## config.mk

```make
export PLATFORM = asap7
export DESIGN_NAME = bif_bctl_cycle
export DESIGN_NICKNAME = d
export VERILOG_FILES = /design/src/rtl/bif_bctl_cycle.sv
export SDC_FILE = /design/constraint.sdc
export NUM_CORES = 1
export LEC_CHECK = 0
export ABC_AREA = 0
export BUFFER_PORTS_ARGS = -buffer_cell BUFx2_ASAP7_75t_R
export CAP_MARGIN = 0
export CORE_UTILIZATION = 25
export CORNER = WC
export CTS_CLUSTER_SIZE = 10
export DETAILED_ROUTE_END_ITERATION = 16
export PLACE_DENSITY = 0.55
export SYNTH_ARGS = -nofsm -noshare
export SYNTH_HDL_FRONTEND = slang
export SYNTH_SLANG_ARGS = --single-unit
```

## constraint.sdc

```tcl
# times in ps, capacitances in fF
create_clock -name OSC -period 408 [get_ports OSC]
set_clock_uncertainty 20 [all_clocks]
set_input_delay 81.6 -clock OSC [delete_from_list [all_inputs] [get_ports OSC]]
set_output_delay 81.6 -clock OSC [all_outputs]
set_load 0.5 [all_outputs]
```

## src/rtl/bif_bctl_cycle.sv

```systemverilog
// Bus-cycle sequencer behind the BIF sync registers: grant, transfer tracking,
// slave timeout, refresh interleave and sticky parity-error flag.
module bif_bctl_cycle #(
    parameter int TOUT_CYCLES = 63,
    parameter int REF_CYCLES  = 4
) (
    input  logic OSC,
    input  logic CLEAR,
    input  logic MR_n,
    input  logic BREQ50_n,
    input  logic BDAP50_n,
    input  logic BINPUT50_n,
    input  logic BDRY25_n,
    input  logic BDRY50_n,
    input  logic BDRY75_n,
    input  logic BPERR50_n,
    input  logic REFRQ50_n,
    input  logic BLOCK25_n,
    input  logic PERRCLR,
    output logic BGNT_n,
    output logic BACT_n,
    output logic RFACT_n,
    output logic BDLAT,
    output logic BWDONE,
    output logic BTOUT,
    output logic PERR
);

    typedef enum logic [2:0] {
        IDLE, REFRESH, GRANT, ADDR, WAITDRY, DONE
    } state_t;

    localparam logic [7:0] TOUT_LIM = 8'(TOUT_CYCLES);
    localparam logic [3:0] REF_LOAD = 4'(REF_CYCLES - 1);

    state_t     state;
    logic       refPrev;
    logic       refPend;
    logic       dirRd;
    logic       doneFirst;
    logic [7:0] toutCnt;
    logic [3:0] refCnt;

    logic refFall;
    logic dryEdge;
    logic toutHit;
    logic perrSet;

    always_comb begin
        refFall = refPrev & ~REFRQ50_n;
        dryEdge = ~BDRY50_n & BDRY75_n;
        toutHit = (toutCnt == TOUT_LIM);
        perrSet = ~BPERR50_n &
                  ((state == WAITDRY) || ((state == DONE) && doneFirst));
    end

    always_ff @(posedge OSC or posedge CLEAR) begin
        if (CLEAR) begin
            state     <= IDLE;
            refPrev   <= 1'b1;
            refPend   <= 1'b0;
            dirRd     <= 1'b0;
            doneFirst <= 1'b0;
            toutCnt   <= '0;
            refCnt    <= '0;
            BGNT_n    <= 1'b1;
            BACT_n    <= 1'b1;
            RFACT_n   <= 1'b1;
            BDLAT     <= 1'b0;
            BWDONE    <= 1'b0;
            BTOUT     <= 1'b0;
            PERR      <= 1'b0;
        end else begin
            refPrev <= REFRQ50_n;
            BDLAT   <= 1'b0;
            BWDONE  <= 1'b0;
            BTOUT   <= 1'b0;
            // PERR survives MR_n; a new error beats a same-cycle clear
            if (perrSet)
                PERR <= 1'b1;
            else if (PERRCLR)
                PERR <= 1'b0;

            if (!MR_n) begin
                state     <= IDLE;
                refPend   <= 1'b0;
                dirRd     <= 1'b0;
                doneFirst <= 1'b0;
                toutCnt   <= '0;
                refCnt    <= '0;
                BGNT_n    <= 1'b1;
                BACT_n    <= 1'b1;
                RFACT_n   <= 1'b1;
            end else begin
                refPend   <= refPend | refFall;
                doneFirst <= 1'b0;
                unique case (state)
                    IDLE: begin
                        if (refPend) begin
                            state   <= REFRESH;
                            RFACT_n <= 1'b0;
                            refCnt  <= REF_LOAD;
                            refPend <= refFall;
                        end else if (!BREQ50_n && BLOCK25_n) begin
                            state   <= GRANT;
                            BGNT_n  <= 1'b0;
                            toutCnt <= '0;
                        end
                    end
                    REFRESH: begin
                        if (refCnt == 4'd0) begin
                            state   <= IDLE;
                            RFACT_n <= 1'b1;
                        end else begin
                            refCnt <= refCnt - 4'd1;
                        end
                    end
                    GRANT: begin
                        toutCnt <= toutCnt + 8'd1;
                        if (!BDAP50_n) begin
                            state <= ADDR;
                        end else if (BREQ50_n) begin
                            state  <= IDLE;
                            BGNT_n <= 1'b1;
                        end else if (toutHit) begin
                            state     <= DONE;
                            BTOUT     <= 1'b1;
                            doneFirst <= 1'b1;
                        end
                    end
                    ADDR: begin
                        toutCnt <= toutCnt + 8'd1;
                        dirRd   <= ~BINPUT50_n;
                        state   <= WAITDRY;
                        BACT_n  <= 1'b0;
                    end
                    WAITDRY: begin
                        toutCnt <= toutCnt + 8'd1;
                        if (dryEdge) begin
                            state     <= DONE;
                            BACT_n    <= 1'b1;
                            doneFirst <= 1'b1;
                            BDLAT     <= dirRd;
                            BWDONE    <= ~dirRd;
                        end else if (toutHit) begin
                            state     <= DONE;
                            BACT_n    <= 1'b1;
                            doneFirst <= 1'b1;
                            BTOUT     <= 1'b1;
                        end
                    end
                    DONE: begin
                        // wait for master and slave to both let go
                        if (BREQ50_n && BDRY25_n) begin
                            state  <= IDLE;
                            BGNT_n <= 1'b1;
                        end
                    end
                    default: state <= IDLE;
                endcase
            end
        end
    end

endmodule

```

* Yosys cells after proc, flatten, opt, wreduce, memory -nomap -nowiden
Cells that the tools add are included.
** Operators by class
- $add $sub $neg :: 2
- Equality and inequality tests :: 21
- Muxes and demuxes :: 55
- Bitwise logic cells :: 9
- Reductions and logical operators :: 15
** Operators with widths (count)
- 1-bit 2-to-1 mux :: 32
- 3-bit 2-to-1 mux :: 9
- 8-bit 2-to-1 mux :: 3
- 3-bit inequality test (second input constant) :: 7
- 3-bit one-hot mux with 6 select lines :: 1
- 8-bit one-hot mux with 2 select lines :: 1
- 4-bit 2-to-1 mux :: 3
- 3-bit AND reduction :: 4
- 8-bit by 1-bit adder with 8-bit output (second input constant) :: 1
- 8-bit by 6-bit equality test with 1-bit output (second input constant) :: 1
- 4-bit inequality test (second input constant) :: 2
- 1-bit one-hot mux with 2 select lines :: 4
- 4-bit one-hot mux with 2 select lines :: 1
- 3-bit by 2-bit equality test with 1-bit output (second input constant) :: 2
- 3-bit equality test (second input constant) :: 2
- 3-bit by 1-bit inequality test with 1-bit output (second input constant) :: 2
- 3-bit by 2-bit inequality test with 1-bit output (second input constant) :: 2
- 6-bit AND reduction :: 1
- 1-bit NOT :: 5
- 4-bit zero test :: 1
- 4-bit by 1-bit inequality test with 1-bit output (second input constant) :: 1
- 4-bit by 1-bit subtractor with 4-bit output (second input constant) :: 1
- 1-bit AND :: 3
- 3-bit by 1-bit equality test with 1-bit output (second input constant) :: 1
- 10 further kinds :: 12
** Word-level totals
- Register bits :: 26
- Output and inout port bits :: 7
- Logic and storage cells :: 116

* Longest topological paths before layout
Gate-level depths: netlist (run 1).
- Word-level depth :: 6
- Depth in mapped cells :: 7
- Mapped depth without buffers :: 5

* Worst setup path before layout (run 1)
No wires, ideal clock.
- Path type :: register to register
- From :: reg toutCnt[0]
- To :: reg toutCnt[7]
- Library setup time :: 40.3 ps
- Arrival :: 354.3 ps
- Data required time :: 347.7 ps
- Path slack :: -6.6 ps
- Stages on the path, launching flop included :: 6
- Period minus slack after synthesis :: 414.6 ps
- Path through :: DFFASRHQNx1 > OR3x1 > OR2x2 > OR3x1 > OR3x1 > AOI22x1
** Between the ends
- Longest elaborated chain between the ends :: 3
** RTL lines
- start: declaration :: RTL line 41 : logic [7:0] toutCnt;
- start signal: assignment :: RTL line 119 : toutCnt <= toutCnt + 8'd1;
- start signal: assignment :: RTL line 132 : toutCnt <= toutCnt + 8'd1;
- start signal: assignment :: RTL line 138 : toutCnt <= toutCnt + 8'd1;
- 8-bit by 1-bit adder with 8-bit output :: RTL line 119, 132, 138
- 8-bit one-hot mux with 2 select lines :: RTL line 97 : unique case (state)
- 8-bit 2-to-1 mux :: RTL line 84 : if (!MR_n) begin
No other way between the ends.
A chain may end at the register's enable or synchronous reset.

* Final worst setup path (run 1)
- From :: reg state[0]
- To :: reg BGNT_n
** Between the ends
- Longest elaborated chain between the ends :: 3
- Elaborated cells between the ends (all ways) :: 12
** RTL lines
- start: declaration :: RTL line 36 : state_t state;
- start signal: assignment :: RTL line 59 : state <= IDLE;
- start signal: assignment :: RTL line 85 : state <= IDLE;
- start signal: assignment :: RTL line 100 : state <= REFRESH;
- 3-bit equality test (tied with other cells) :: RTL line 97
- 4-bit by 1-bit inequality test with 1-bit output (no line) (tied with other cells)
- 6-bit AND reduction (no line) or 1-bit 2-to-1 mux (tied branches)
- end signal: assignment :: RTL line 91 : BGNT_n <= 1'b1;
- end signal: assignment :: RTL line 106 : BGNT_n <= 1'b0;
- end signal: assignment :: RTL line 124 : BGNT_n <= 1'b1;
- end: declaration :: RTL line 20 : output logic BGNT_n,
Parallel ways exist; a longest one is shown, timed or not.

==> results of run 1 <==
==> layout by cell type, fill, tap and decap left out, types with 3 or more instances in the layout <==
cell type and n:
DFFASRHQNx1 26, OA21x2 11, OR4x1 3, AND2x2 9
AOI21x1 4, BUFx2 43, NAND2x1 9, OR2x2 3
AO21x1 11, OR3x1 8, NOR2x1 7, AO32x1 5
OAI21x1 11, AND4x1 3, TIEHIx1 26, INVx1 21
AND3x1 8
==> worst max-delay path, delay by kind of cell (launching register included) <==
family                 cells  cell delay, ps
and+or+nand+nor            4             170
DFF                        1             121
buffers and inverters      2              67
==> through the flow <==
| stage | setup slack, ps | util [%] | std cells | cell area, sq um |
|---|---|---|---|---|
| detailed placement | 6.59 | 31.9 | 288 | 27.5 |
| CTS | 1.09 | 32.5 | 294 | 28.0 |
| global route | 1.16 | 32.8 | 296 | 28.3 |
| finish | 11.8 | 32.8 | 296 | 28.3 |
| global placement | 7.01 | 31.9 | 288 | 27.5 |
| floorplan | -3.68 | - | 189 | 23.4 |
==> worst min path at each step <==
stage | to | slack (ps) | cells past startpoint
after global routing | PERR$_DFFE_PP0P_ | 5 | 3
after CTS | refPrev$_DFF_PP1_ | 2 | 2
final | PERR$_DFFE_PP0P_ | 10 | 3
after global placement | RFACT_n$_DFFE_PP1P_ | 65 | 1
after detailed placement | RFACT_n$_DFFE_PP1P_ | 67 | 1
after floorplan | refPrev$_DFF_PP1_ | 43 | 0
==> logic make-up (layout without fill, tap and decap cells) <==
logic type | after synthesis | after routing | synth area share [%]
buffers and inverters | 32 | 71 | 8.76
and+or+nand+nor | 57 | 57 | 23.5
AOI/OAI and AO/OA | 48 | 48 | 23.3
other | 1 | 26 | 0.196
DFF | 26 | 26 | 44.2
==> timing repair <==
action,in CTS,in global routing
hold endpoints to repair,4,1
endpoints found under the setup margin,0,13
hold buffers,2,1
setup buffers,0,1
resized for setup,0,7
==> synthesized netlist by cell type <==
library cell  number  area, sq um
NOR3x1             1        0.160
OAI21x1           11         1.28
INVx1             23         1.01
TIEHIx1            1       0.0437
DFFASRHQNx1       26         9.86
OA21x2            11         1.12
AO32x1             5        0.583
AOI21x1            4        0.467
AO21x1            12         1.05
AND2x2             9        0.787
NAND2x1            9        0.787
OR2x2              3        0.262
OR3x1              8        0.700
AND3x2             1        0.102
BUFx6f             4        0.583
AND3x1             9        0.787
AOI22x1            1        0.146
OAI22x1            1        0.146
NOR2x1             8        0.700
OR4x1              3        0.306
BUFx2              5        0.365
AOI211x1           1        0.175
AND4x1             4        0.408
AND5x1             2        0.233
OA211x2            2        0.233
==> routing by layer <==
layer | routed length [um] | up-vias
M1 | - | 662
M2 | 177 | 926
M3 | 211 | 84
M4 | 38 | 17
M5 | 13 | 0
M6 | 0 | 0
M7 | 0 | -
==> power by group <==
| group | switching (mW) | leakage (nW) | internal, mW |
|---|---|---|---|
| Clock | 0.0182 | 6.13 | 0.0124 |
| Combinational | 0.0359 | 217 | 0.0352 |
| Sequential | 0.00516 | 53.5 | 0.0509 |
==> final cells by class <==
| cell class | instances | area share [%] |
|---|---|---|
| timing repair buffer | 44 | 11.9 |
| tap | 68 | 7.00 |
| multi-input combinational | 105 | 37.2 |
| inverter | 23 | 3.65 |
| clock buffer | 4 | 1.39 |
| sequential | 26 | 34.8 |
| tie | 26 | 4.01 |
==> results_tabular.tex, run 1 <==
\begin{tabular}{lr}
\hline
Metric & Value \\
\hline
\multicolumn{2}{l}{\textbf{Global route}} \\
\quad Wire length of the first global-routing pass & 724 um \\
\quad Total GRT Usage & 4.16\% \\
\quad Global-route M4 utilization & 1.11\% \\
\quad M3 Use GR & 8.05\% \\
\quad Congestion Overflow GR & 0 \\
\quad Global routing usage on M2 & 10.2\% \\
\quad Pin count of the biggest net entering global routing & 19 \\
\quad Vias in the first global route & 1,558 \\
\quad GR peak layer & M2 \\
\multicolumn{2}{l}{\textbf{Logic synthesis}} \\
\quad Fraction of the yosys area taken by sequential cells & 44.2\% \\
\quad Synth warn & 1 \\
\quad Synth Area per Inst & 0.136 sq um \\
\quad Post-synthesis sequential element count & 26 \\
\quad Cell area after synthesis & 22.3 sq um \\
\quad Count of unique library cells instantiated by Yosys & 25 \\
\quad Cells after Synth & 164 \\
\multicolumn{2}{l}{\textbf{Clock tree}} \\
\quad Clock tree from TritonCTS & done \\
\quad Clock transition at path regs & 65 ps \\
\quad Number of H-tree branching levels & 1 \\
\quad Cell at the root of the clock tree & BUFx2 \\
\quad Clock Sink Count & 26 \\
\quad Source-to-sink clock delay at the later pin of the worst-skew pair & 78 ps \\
\quad CTS Buffer Depth & 2 \\
\quad TritonCTS buffer count & 3 \\
\multicolumn{2}{l}{\textbf{Floorplan}} \\
\quad Total Die Area & 131 sq um \\
\quad Number of top-level design ports & 20 \\
\quad Die X-Extent & 11.4 um \\
\quad Die outline height & 11.4 um \\
\quad Starting density of the core & 25.8\% \\
\quad Std-Cell Core Area & 86.3 sq um \\
\quad Row count & 34 \\
\multicolumn{2}{l}{\textbf{Timing}} \\
\quad Sum of negative setup slack & 0 ps \\
\quad Slew HR & 57.9\% \\
\quad Hold Slack & 10.2 ps \\
\quad Tightest Pin Transition & 135 ps \\
\quad Final worst path period need & 396 ps \\
\quad Count of endpoints failing setup in the final report & 0 \\
\quad Number of max-slew violations in the final report & 0 \\
\quad Unrepaired setup endpoints after global routing & no \\
\quad Highest Clock Rate & 2520 MHz \\
\quad Count of final hold-check violations & 0 \\
\quad Final critical-path share of the clock period & 97.1\% \\
\multicolumn{2}{l}{\textbf{Setup path}} \\
\quad Startpoint of the worst register-to-register path & state[0]\$\_DFFE\_PP0P\_ \\
\quad Element type at the critical path end & flop \\
\quad Stage delay of the slowest cell on the critical path & 121 ps \\
\quad Start point of the critical path & state[0]\$\_DFFE\_PP0P\_ \\
\quad Worst-path maximum fanout & 4 \\
\quad Data arrival time of the critical path & 432 ps \\
\quad R2r worst-path depth & 6 \\
\quad RR Endpoint & BGNT\_n\$\_DFFE\_PP1P\_ \\
\quad Reg-to-reg slack, setup & 12 ps \\
\quad Launching element type of the critical path & flop \\
\quad Cell-by-cell listing of the critical path & BUFx2 -> INVx2 -> AND5x1 -> OR4x1 -> AND2x2 -> OR3x1 \\
\quad Slowest cell on the critical path & DFFASRHQNx1 \\
\quad Critical Path End & BGNT\_n\$\_DFFE\_PP1P\_ \\
\quad Data required time at the worst endpoint & 444 ps \\
\quad Worst Setup Path Type & flop to flop \\
\multicolumn{2}{l}{\textbf{Routing}} \\
\quad Violation count after the first detailed-route iteration & 69 \\
\quad Vias per cell & 5.71 \\
\quad Count of nets left with antenna violations after detail routing & 0 \\
\quad DRT Wirelength & 440 um \\
\quad DRC Markers & 0 \\
\quad Total via count after detailed routing & 1,689 \\
\quad Detailed Routing Iterations Pass 1 & 4 \\
\quad Routed WL per cell & 1.49 um \\
\multicolumn{2}{l}{\textbf{Place}} \\
\quad Total half-perimeter wirelength after legalization and detailed placement & 345 um \\
\quad RD Place Congestion & 0.526 \\
\quad Port Buffer Count & 19 \\
\multicolumn{2}{l}{\textbf{Final layout}} \\
\quad Biggest register & toutCnt \\
\quad Fraction of layout cells with a size suffix above 1 & 35.1\% \\
\quad Largest registers in the final layout & toutCnt: 8 flops, refCnt: 4 flops, state: 3 flops \\
\quad Multi-input logic area & 10.5 sq um \\
\quad Final Net Count & 242 \\
\quad Storage cell area & 9.86 sq um \\
\quad Number of flip-flops under the largest register name & 8 \\
\quad Number of filler instances in the final layout & 441 \\
\quad Area added between synthesis and finish & 27.1\% \\
\quad Antenna Cells & 0 \\
\multicolumn{2}{l}{\textbf{Worst hold path}} \\
\quad Min-delay src & PERRCLR \\
\quad HP Class & primary input to flop \\
\multicolumn{2}{l}{\textbf{Power}} \\
\quad Maximum vdd drop & 1570 uV \\
\quad Static Leak & 277 nW \\
\quad Power Density & 5580 nW/um\^{}2 \\
\quad Post-layout power & 158 uW \\
\multicolumn{2}{l}{\textbf{Status}} \\
\quad Outcome & finished clean \\
\multicolumn{2}{l}{\textbf{Flow run}} \\
\quad MaxCap Viol Count & 0 \\
\hline
\end{tabular}
No activity file was read; power rests on OpenSTA's default activity.
==> run 2: changes to the inputs <==
- CORE_UTILIZATION: 25 -> 30
- PLACE_DENSITY: 0.55 -> 0.61
==> results_tabular.tex, run 2 (synthesis results as in run 1) <==
\begin{tabular}{lr}
\hline
Metric & Value \\
\hline
\multicolumn{2}{l}{\textbf{Routing}} \\
\quad Count of nets left with antenna violations after detail routing & 0 (unchanged) \\
\quad Vias per cell & 5.74 (+0.59\%) \\
\quad DRT Wirelength & 408 um (-7.3\%) \\
\quad Detailed Routing Iterations Pass 1 & 3 (-1) \\
\quad Total via count after detailed routing & 1,676 (-0.77\%) \\
\quad Violation count after the first detailed-route iteration & 44 (-36\%) \\
\quad Routed WL per cell & 1.40 um (-6.0\%) \\
\quad DRC Markers & 0 (unchanged) \\
\multicolumn{2}{l}{\textbf{Final layout}} \\
\quad Utilization of the core after routing & 39.1\% (+6.2 points) \\
\quad Number of flip-flops under the largest register name & 8 (unchanged) \\
\quad Largest registers in the final layout & toutCnt: 8 flops, refCnt: 4 flops, state: 3 flops \\
\quad Antenna Cells & 0 (unchanged) \\
\quad Fraction of layout cells with a size suffix above 1 & 34.3\% (-0.74 points) \\
\quad Count of placed standard cells in the final layout, fillers left out & 292 (-1.4\%) \\
\quad Most used cells in the layout excluding fill and tap cells & 46 x BUFx2, 26 x DFFASRHQNx1, 26 x TIEHIx1 \\
\quad Biggest register & toutCnt \\
\quad Final Net Count & 244 (+0.83\%) \\
\quad Number of filler instances in the final layout & 365 (-17\%) \\
\quad Area added between synthesis and finish & 26.0\% \\
\quad Most common library cell in the layout ignoring fill and taps & BUFx2 \\
\multicolumn{2}{l}{\textbf{Global route}} \\
\quad Wire length of the first global-routing pass & 688 um (-5.0\%) \\
\quad Vias in the first global route & 1,529 (-1.9\%) \\
\quad Pin count of the biggest net entering global routing & 15 (-4) \\
\quad Total GRT Usage & 4.63\% (+0.47 points) \\
\quad Congestion Overflow GR & 0 (unchanged) \\
\multicolumn{2}{l}{\textbf{Setup path}} \\
\quad Stage delay of the slowest cell on the critical path & 125 ps (+4 ps) \\
\quad Reg-to-reg slack, setup & 6 ps (-6 ps) \\
\quad Crit-path most repeated cell & OR3x1 \\
\quad Element type at the critical path end & flop \\
\quad Worst Setup Path Type & flop to flop \\
\quad Data required time at the worst endpoint & 439 ps (-5 ps) \\
\quad Buffer and inverter count on the worst path & 0 (-2) \\
\quad Category of cells accounting for the largest share of critical-path delay & simple AND/OR/NAND/NOR gates \\
\quad Data arrival time of the critical path & 433 ps (about the same) \\
\quad Worst-path maximum fanout & 4 (unchanged) \\
\quad Cell-by-cell listing of the critical path & OR3x1 -> OR2x2 -> OR3x1 -> OR3x1 -> AOI22x1 \\
\quad Launching element type of the critical path & flop \\
\quad Slowest cell on the critical path & DFFASRHQNx1 \\
\multicolumn{2}{l}{\textbf{Flow run}} \\
\quad MaxCap Viol Count & 0 (unchanged) \\
\multicolumn{2}{l}{\textbf{Clock tree}} \\
\quad Cell at the root of the clock tree & BUFx2 \\
\quad Clock Sink Count & 26 (unchanged) \\
\quad Clock tree from TritonCTS & done \\
\quad CTS Buffer Depth & 2 (unchanged) \\
\quad Number of H-tree branching levels & 1 (unchanged) \\
\quad TritonCTS buffer count & 3 (unchanged) \\
\quad Source-to-sink clock delay at the later pin of the worst-skew pair & 75 ps (-3 ps) \\
\quad Clock transition at path regs & 67 ps (+2 ps) \\
\multicolumn{2}{l}{\textbf{Timing}} \\
\quad Tightest Pin Transition & 131 ps (-3.21 ps) \\
\quad Highest Clock Rate & 2490 MHz (-1.5\%) \\
\quad Final worst path period need & 402 ps (+6.17 ps) \\
\quad Number of max-slew violations in the final report & 0 (unchanged) \\
\quad Count of final hold-check violations & 0 (unchanged) \\
\quad Final critical-path share of the clock period & 98.6\% (+1.5 points) \\
\quad Count of endpoints failing setup in the final report & 0 (unchanged) \\
\quad Unrepaired setup endpoints after global routing & yes \\
\quad Slew HR & 59.0\% (+1.0 points) \\
\multicolumn{2}{l}{\textbf{Power}} \\
\quad Post-layout power & 154 uW (-2.6\%) \\
\quad Power Density & 5480 nW/um\^{}2 (-1.7\%) \\
\quad Static Leak & 275 nW (-0.71\%) \\
\quad Maximum vdd drop & 1580 uV (about the same) \\
\multicolumn{2}{l}{\textbf{Floorplan}} \\
\quad Number of top-level design ports & 20 (unchanged) \\
\quad Std-Cell Core Area & 71.9 sq um (-17\%) \\
\quad Row count & 31 (-8.8\%) \\
\quad Total Die Area & 113 sq um (-14\%) \\
\quad Starting density of the core & 31.0\% (+5.2 points) \\
\quad Die outline height & 10.6 um (-7.2\%) \\
\quad Die X-Extent & 10.6 um (-7.2\%) \\
\multicolumn{2}{l}{\textbf{Place}} \\
\quad Port Buffer Count & 19 (unchanged) \\
\quad RD Place Congestion & 0.537 (+2.1\%) \\
\quad Total half-perimeter wirelength after legalization and detailed placement & 336 um (-2.6\%) \\
\quad Placed cell count & 281 (-2.4\%) \\
\multicolumn{2}{l}{\textbf{Status}} \\
\quad Outcome & finished clean \\
\multicolumn{2}{l}{\textbf{Worst hold path}} \\
\quad HP Class & primary input to async pin \\
\hline
\end{tabular}
==> run 2: cell types whose count changed in the layout (fill, tap and decap cells not counted) <==
cell    delta
BUFx2      +3
BUFx6f     -2
INVx1      +2
INVx2      -2
BUFx3      +1
NOR2x1     +1
NOR2x2     -1
==> run 2: through the flow <==
stage	TNS (ps)	cell area, sq um	setup WS (ps)	hold slack, ps
after floorplan	-3.68	23.4	-3.68	42.7
after global placement	0	27.1	6.28	68.4
after detailed placement	0	27.1	0.124	68.6
after CTS	0	27.6	4.91	0.518
after global routing	-3.43	28.1	-3.43	1.07
final	0	28.1	5.64	3.42
==> run 2: layer usage <==
metal  wire length (um)  track usage (%)
M2                  172             11.6
M3                  189             8.54
M4                   38             1.56
M5                    8            0.944
M6                    0                0
M7                    0                0
==> run 2: path summary, 6_finish.rpt <==
check / cells after the start / start / end
worst max-delay path: 5 / toutCnt[2]$_DFFE_PP0P_ / toutCnt[7]$_DFFE_PP0P_
worst min-delay path: 2 / CLEAR / state[0]$_DFFE_PP0P_
worst max register to register: 5 / toutCnt[2]$_DFFE_PP0P_ / toutCnt[7]$_DFFE_PP0P_
worst min register to register: 1 / RFACT_n$_DFFE_PP1P_ / RFACT_n$_DFFE_PP1P_
max in group asynchronous: 3 / CLEAR / state[2]$_DFFE_PP0P_
min in group OSC: 3 / PERRCLR / PERR$_DFFE_PP0P_
==> run 2: repair_timing <==
item | 4_1_cts | 5_1_grt
hold buffers | 1 | 1
pin swaps | 0 | 5
setup buffers | 0 | 5
hold endpoints to repair | 1 | 1
gates resized for setup | 1 | 3
setup endpoints to repair | 2 | 9
==> run 2: layout make-up <==
cell class | count | area [sq um] | share of cell area, %
multi-input cells | 105 | 10.5 | 37.3
flip-flops and latches | 26 | 9.86 | 35.1
repair buffers | 46 | 3.40 | 12.1
well taps | 62 | 1.81 | 6.44
tie cells | 26 | 1.14 | 4.05
inverters | 23 | 1.01 | 3.58
clock buffers | 4 | 0.394 | 1.40
==> run 2: power by group <==
| group | switching, mW | internal (mW) | leakage [nW] |
|---|---|---|---|
| combinational | 0.0339 | 0.0338 | 215 |
| clock | 0.0169 | 0.0124 | 6.13 |
| sequential | 0.00584 | 0.0509 | 53.5 |
| total | 0.0566 | 0.0970 | 275 |
==> run 3: changes to the inputs <==
- BUFFER_PORTS_ARGS: -buffer_cell BUFx2_ASAP7_75t_R -> -buffer_cell BUFx4_ASAP7_75t_R
==> results_tabular.tex, run 3 (synthesis results as in run 1) <==
\begin{tabular}{lr}
\hline
Metric & Value \\
\hline
\multicolumn{2}{l}{\textbf{Clock tree}} \\
\quad Number of H-tree branching levels & 1 (unchanged) \\
\quad Clock Sink Count & 26 (unchanged) \\
\quad Cell at the root of the clock tree & BUFx2 \\
\quad Clock transition at path regs & 64 ps (-3 ps) \\
\quad CTS Buffer Depth & 2 (unchanged) \\
\quad Source-to-sink clock delay at the later pin of the worst-skew pair & 74 ps (about the same) \\
\quad Clock tree from TritonCTS & done \\
\quad TritonCTS buffer count & 3 (unchanged) \\
\multicolumn{2}{l}{\textbf{Floorplan}} \\
\quad Die X-Extent & 10.6 um (unchanged) \\
\quad Number of top-level design ports & 20 (unchanged) \\
\quad Die outline height & 10.6 um (unchanged) \\
\quad Total Die Area & 113 sq um (unchanged) \\
\quad Std-Cell Core Area & 71.9 sq um (unchanged) \\
\quad Starting density of the core & 31.0\% (unchanged) \\
\quad Row count & 31 (unchanged) \\
\multicolumn{2}{l}{\textbf{Setup path}} \\
\quad Worst Setup Path Type & flop to flop \\
\quad Worst-path maximum fanout & 9 (+5) \\
\quad Launching element type of the critical path & flop \\
\quad Data arrival time of the critical path & 426 ps (-7 ps) \\
\quad Data required time at the worst endpoint & 437 ps (-2 ps) \\
\quad Element type at the critical path end & flop \\
\multicolumn{2}{l}{\textbf{Final layout}} \\
\quad Biggest register & toutCnt \\
\quad Number of flip-flops under the largest register name & 8 (unchanged) \\
\quad Antenna Cells & 0 (unchanged) \\
\quad Most used cells in the layout excluding fill and tap cells & 26 x DFFASRHQNx1, 26 x TIEHIx1, 23 x INVx1 \\
\quad Final Cell Area & 28.2 sq um (+0.42\%) \\
\quad Fraction of layout cells with a size suffix above 1 & 32.4\% (-1.9 points) \\
\quad Largest registers in the final layout & toutCnt: 8 flops, refCnt: 4 flops, state: 3 flops \\
\quad Final Net Count & 240 (-1.6\%) \\
\quad Number of filler instances in the final layout & 365 (unchanged) \\
\quad Area added between synthesis and finish & 26.5\% \\
\multicolumn{2}{l}{\textbf{Timing}} \\
\quad Hold Slack & 12.6 ps (+9.22 ps) \\
\quad Number of max-slew violations in the final report & 0 (unchanged) \\
\quad Slew HR & 41.7\% (-17 points) \\
\quad Count of final hold-check violations & 0 (unchanged) \\
\quad Worst-case setup margin in the final layout & 10.9 ps (+5.28 ps) \\
\quad Count of endpoints failing setup in the final report & 0 (unchanged) \\
\quad Highest Clock Rate & 2520 MHz (+1.3\%) \\
\quad Final worst path period need & 397 ps (-5.28 ps) \\
\quad Tightest Pin Transition & 186 ps (+55.1 ps) \\
\quad Unrepaired setup endpoints after global routing & no \\
\quad Final critical-path share of the clock period & 97.3\% (-1.3 points) \\
\multicolumn{2}{l}{\textbf{Routing}} \\
\quad M3 WL post-DR & 195 um (+3.2\%) \\
\quad DRC Markers & 0 (unchanged) \\
\quad Detailed Routing Iterations Pass 1 & 2 (-1) \\
\quad Violation count after the first detailed-route iteration & 26 (-41\%) \\
\quad M4 wire len & 29 um (-24\%) \\
\quad Total via count after detailed routing & 1,627 (-2.9\%) \\
\quad Vias per cell & 5.67 (-1.2\%) \\
\quad M2 WL & 171 um (-0.58\%) \\
\quad Count of nets left with antenna violations after detail routing & 0 (unchanged) \\
\quad Routed WL per cell & 1.42 um (+1.5\%) \\
\quad DRT Wirelength & 407 um (-0.25\%) \\
\multicolumn{2}{l}{\textbf{Global route}} \\
\quad Pin count of the biggest net entering global routing & 15 (unchanged) \\
\quad Wire length of the first global-routing pass & 696 um (+1.2\%) \\
\quad Congestion Overflow GR & 0 (unchanged) \\
\quad Total GRT Usage & 4.80\% (+0.17 points) \\
\quad Vias in the first global route & 1,523 (-0.39\%) \\
\multicolumn{2}{l}{\textbf{Place}} \\
\quad Port Buffer Count & 19 (unchanged) \\
\quad Total half-perimeter wirelength after legalization and detailed placement & 330 um (-1.8\%) \\
\quad Area after DPL & 27.8 sq um (+2.4\%) \\
\quad Place WS & 13.5 ps (+13.4 ps) \\
\quad RD Place Congestion & 0.540 (+0.45\%) \\
\multicolumn{2}{l}{\textbf{Status}} \\
\quad Outcome & finished clean \\
\multicolumn{2}{l}{\textbf{Power}} \\
\quad Static Leak & 284 nW (+3.4\%) \\
\quad Power Density & 5370 nW/um\^{}2 (-2.1\%) \\
\quad Maximum vdd drop & 1190 uV (-25\%) \\
\quad Post-layout power & 151 uW (-1.7\%) \\
\multicolumn{2}{l}{\textbf{Worst hold path}} \\
\quad HP Class & primary input to flop \\
\multicolumn{2}{l}{\textbf{Flow run}} \\
\quad MaxCap Viol Count & 0 (unchanged) \\
\hline
\end{tabular}
## run 3: critical path, cell delays in order (launching register included)
cell and delay (ps):
DFFASRHQNx1 107, BUFx3 49, INVx1 30, AND2x2 40, OAI21x1 17, BUFx2 50, OAI21x1 24, OA21x2 34
## run 3: layout make-up
type,count,area (sq um),share of cell area [%]
Clock buffer,3,0.219,0.776
Timing Repair Buffer,42,3.70,13.1
Tie cell,26,1.14,4.03
Tap cell,62,1.81,6.41
Multi-Input combinational cell,105,10.5,37.1
Inverter,23,1.01,3.57
Sequential cell,26,9.86,35.0
## run 3: repair_timing
item	4_1_cts	5_1_grt
setup endpoints to repair	0	8
endpoints found under the hold margin	1	0
gates resized for setup	0	3
hold buffers	1	0
setup buffers	0	1
## run 3: report_power, final
part           internal, mW  total, mW  switching [mW]
sequential           0.0509     0.0559         0.00502
clock               0.00599     0.0227          0.0167
combinational        0.0372     0.0727          0.0353
total                0.0941      0.151          0.0570
## run 3: through the flow
step	std cells	setup TNS, ps	utilization, %
floorplan	189	-3.68	-
global placement	282	0	38.6
detailed placement	282	0	38.6
CTS	286	0	39.1
global route	287	0	39.2
finish	287	0	39.2
## run 3: worst paths after layout
check,from,to,slack [ps],cells past startpoint
setup reg to reg,state[1]$_DFFE_PP0P_,toutCnt[5]$_DFFE_PP0P_,11,7
hold / removal,MR_n,BACT_n$_DFFE_PP1P_,13,2
setup / recovery,state[1]$_DFFE_PP0P_,toutCnt[5]$_DFFE_PP0P_,11,7
max in group asynchronous,CLEAR,toutCnt[4]$_DFFE_PP0P_,200,3
hold reg to reg,RFACT_n$_DFFE_PP1P_,RFACT_n$_DFFE_PP1P_,64,1
min in group asynchronous,CLEAR,state[0]$_DFFE_PP0P_,30,2
## run 3: layer usage
metal  GRT usage, %  share of wire (%)
M7                0                  0
M6                0                  0
M3             9.15                 48
M4             1.49                7.1
M2             11.5                 42
M5             1.28                2.7
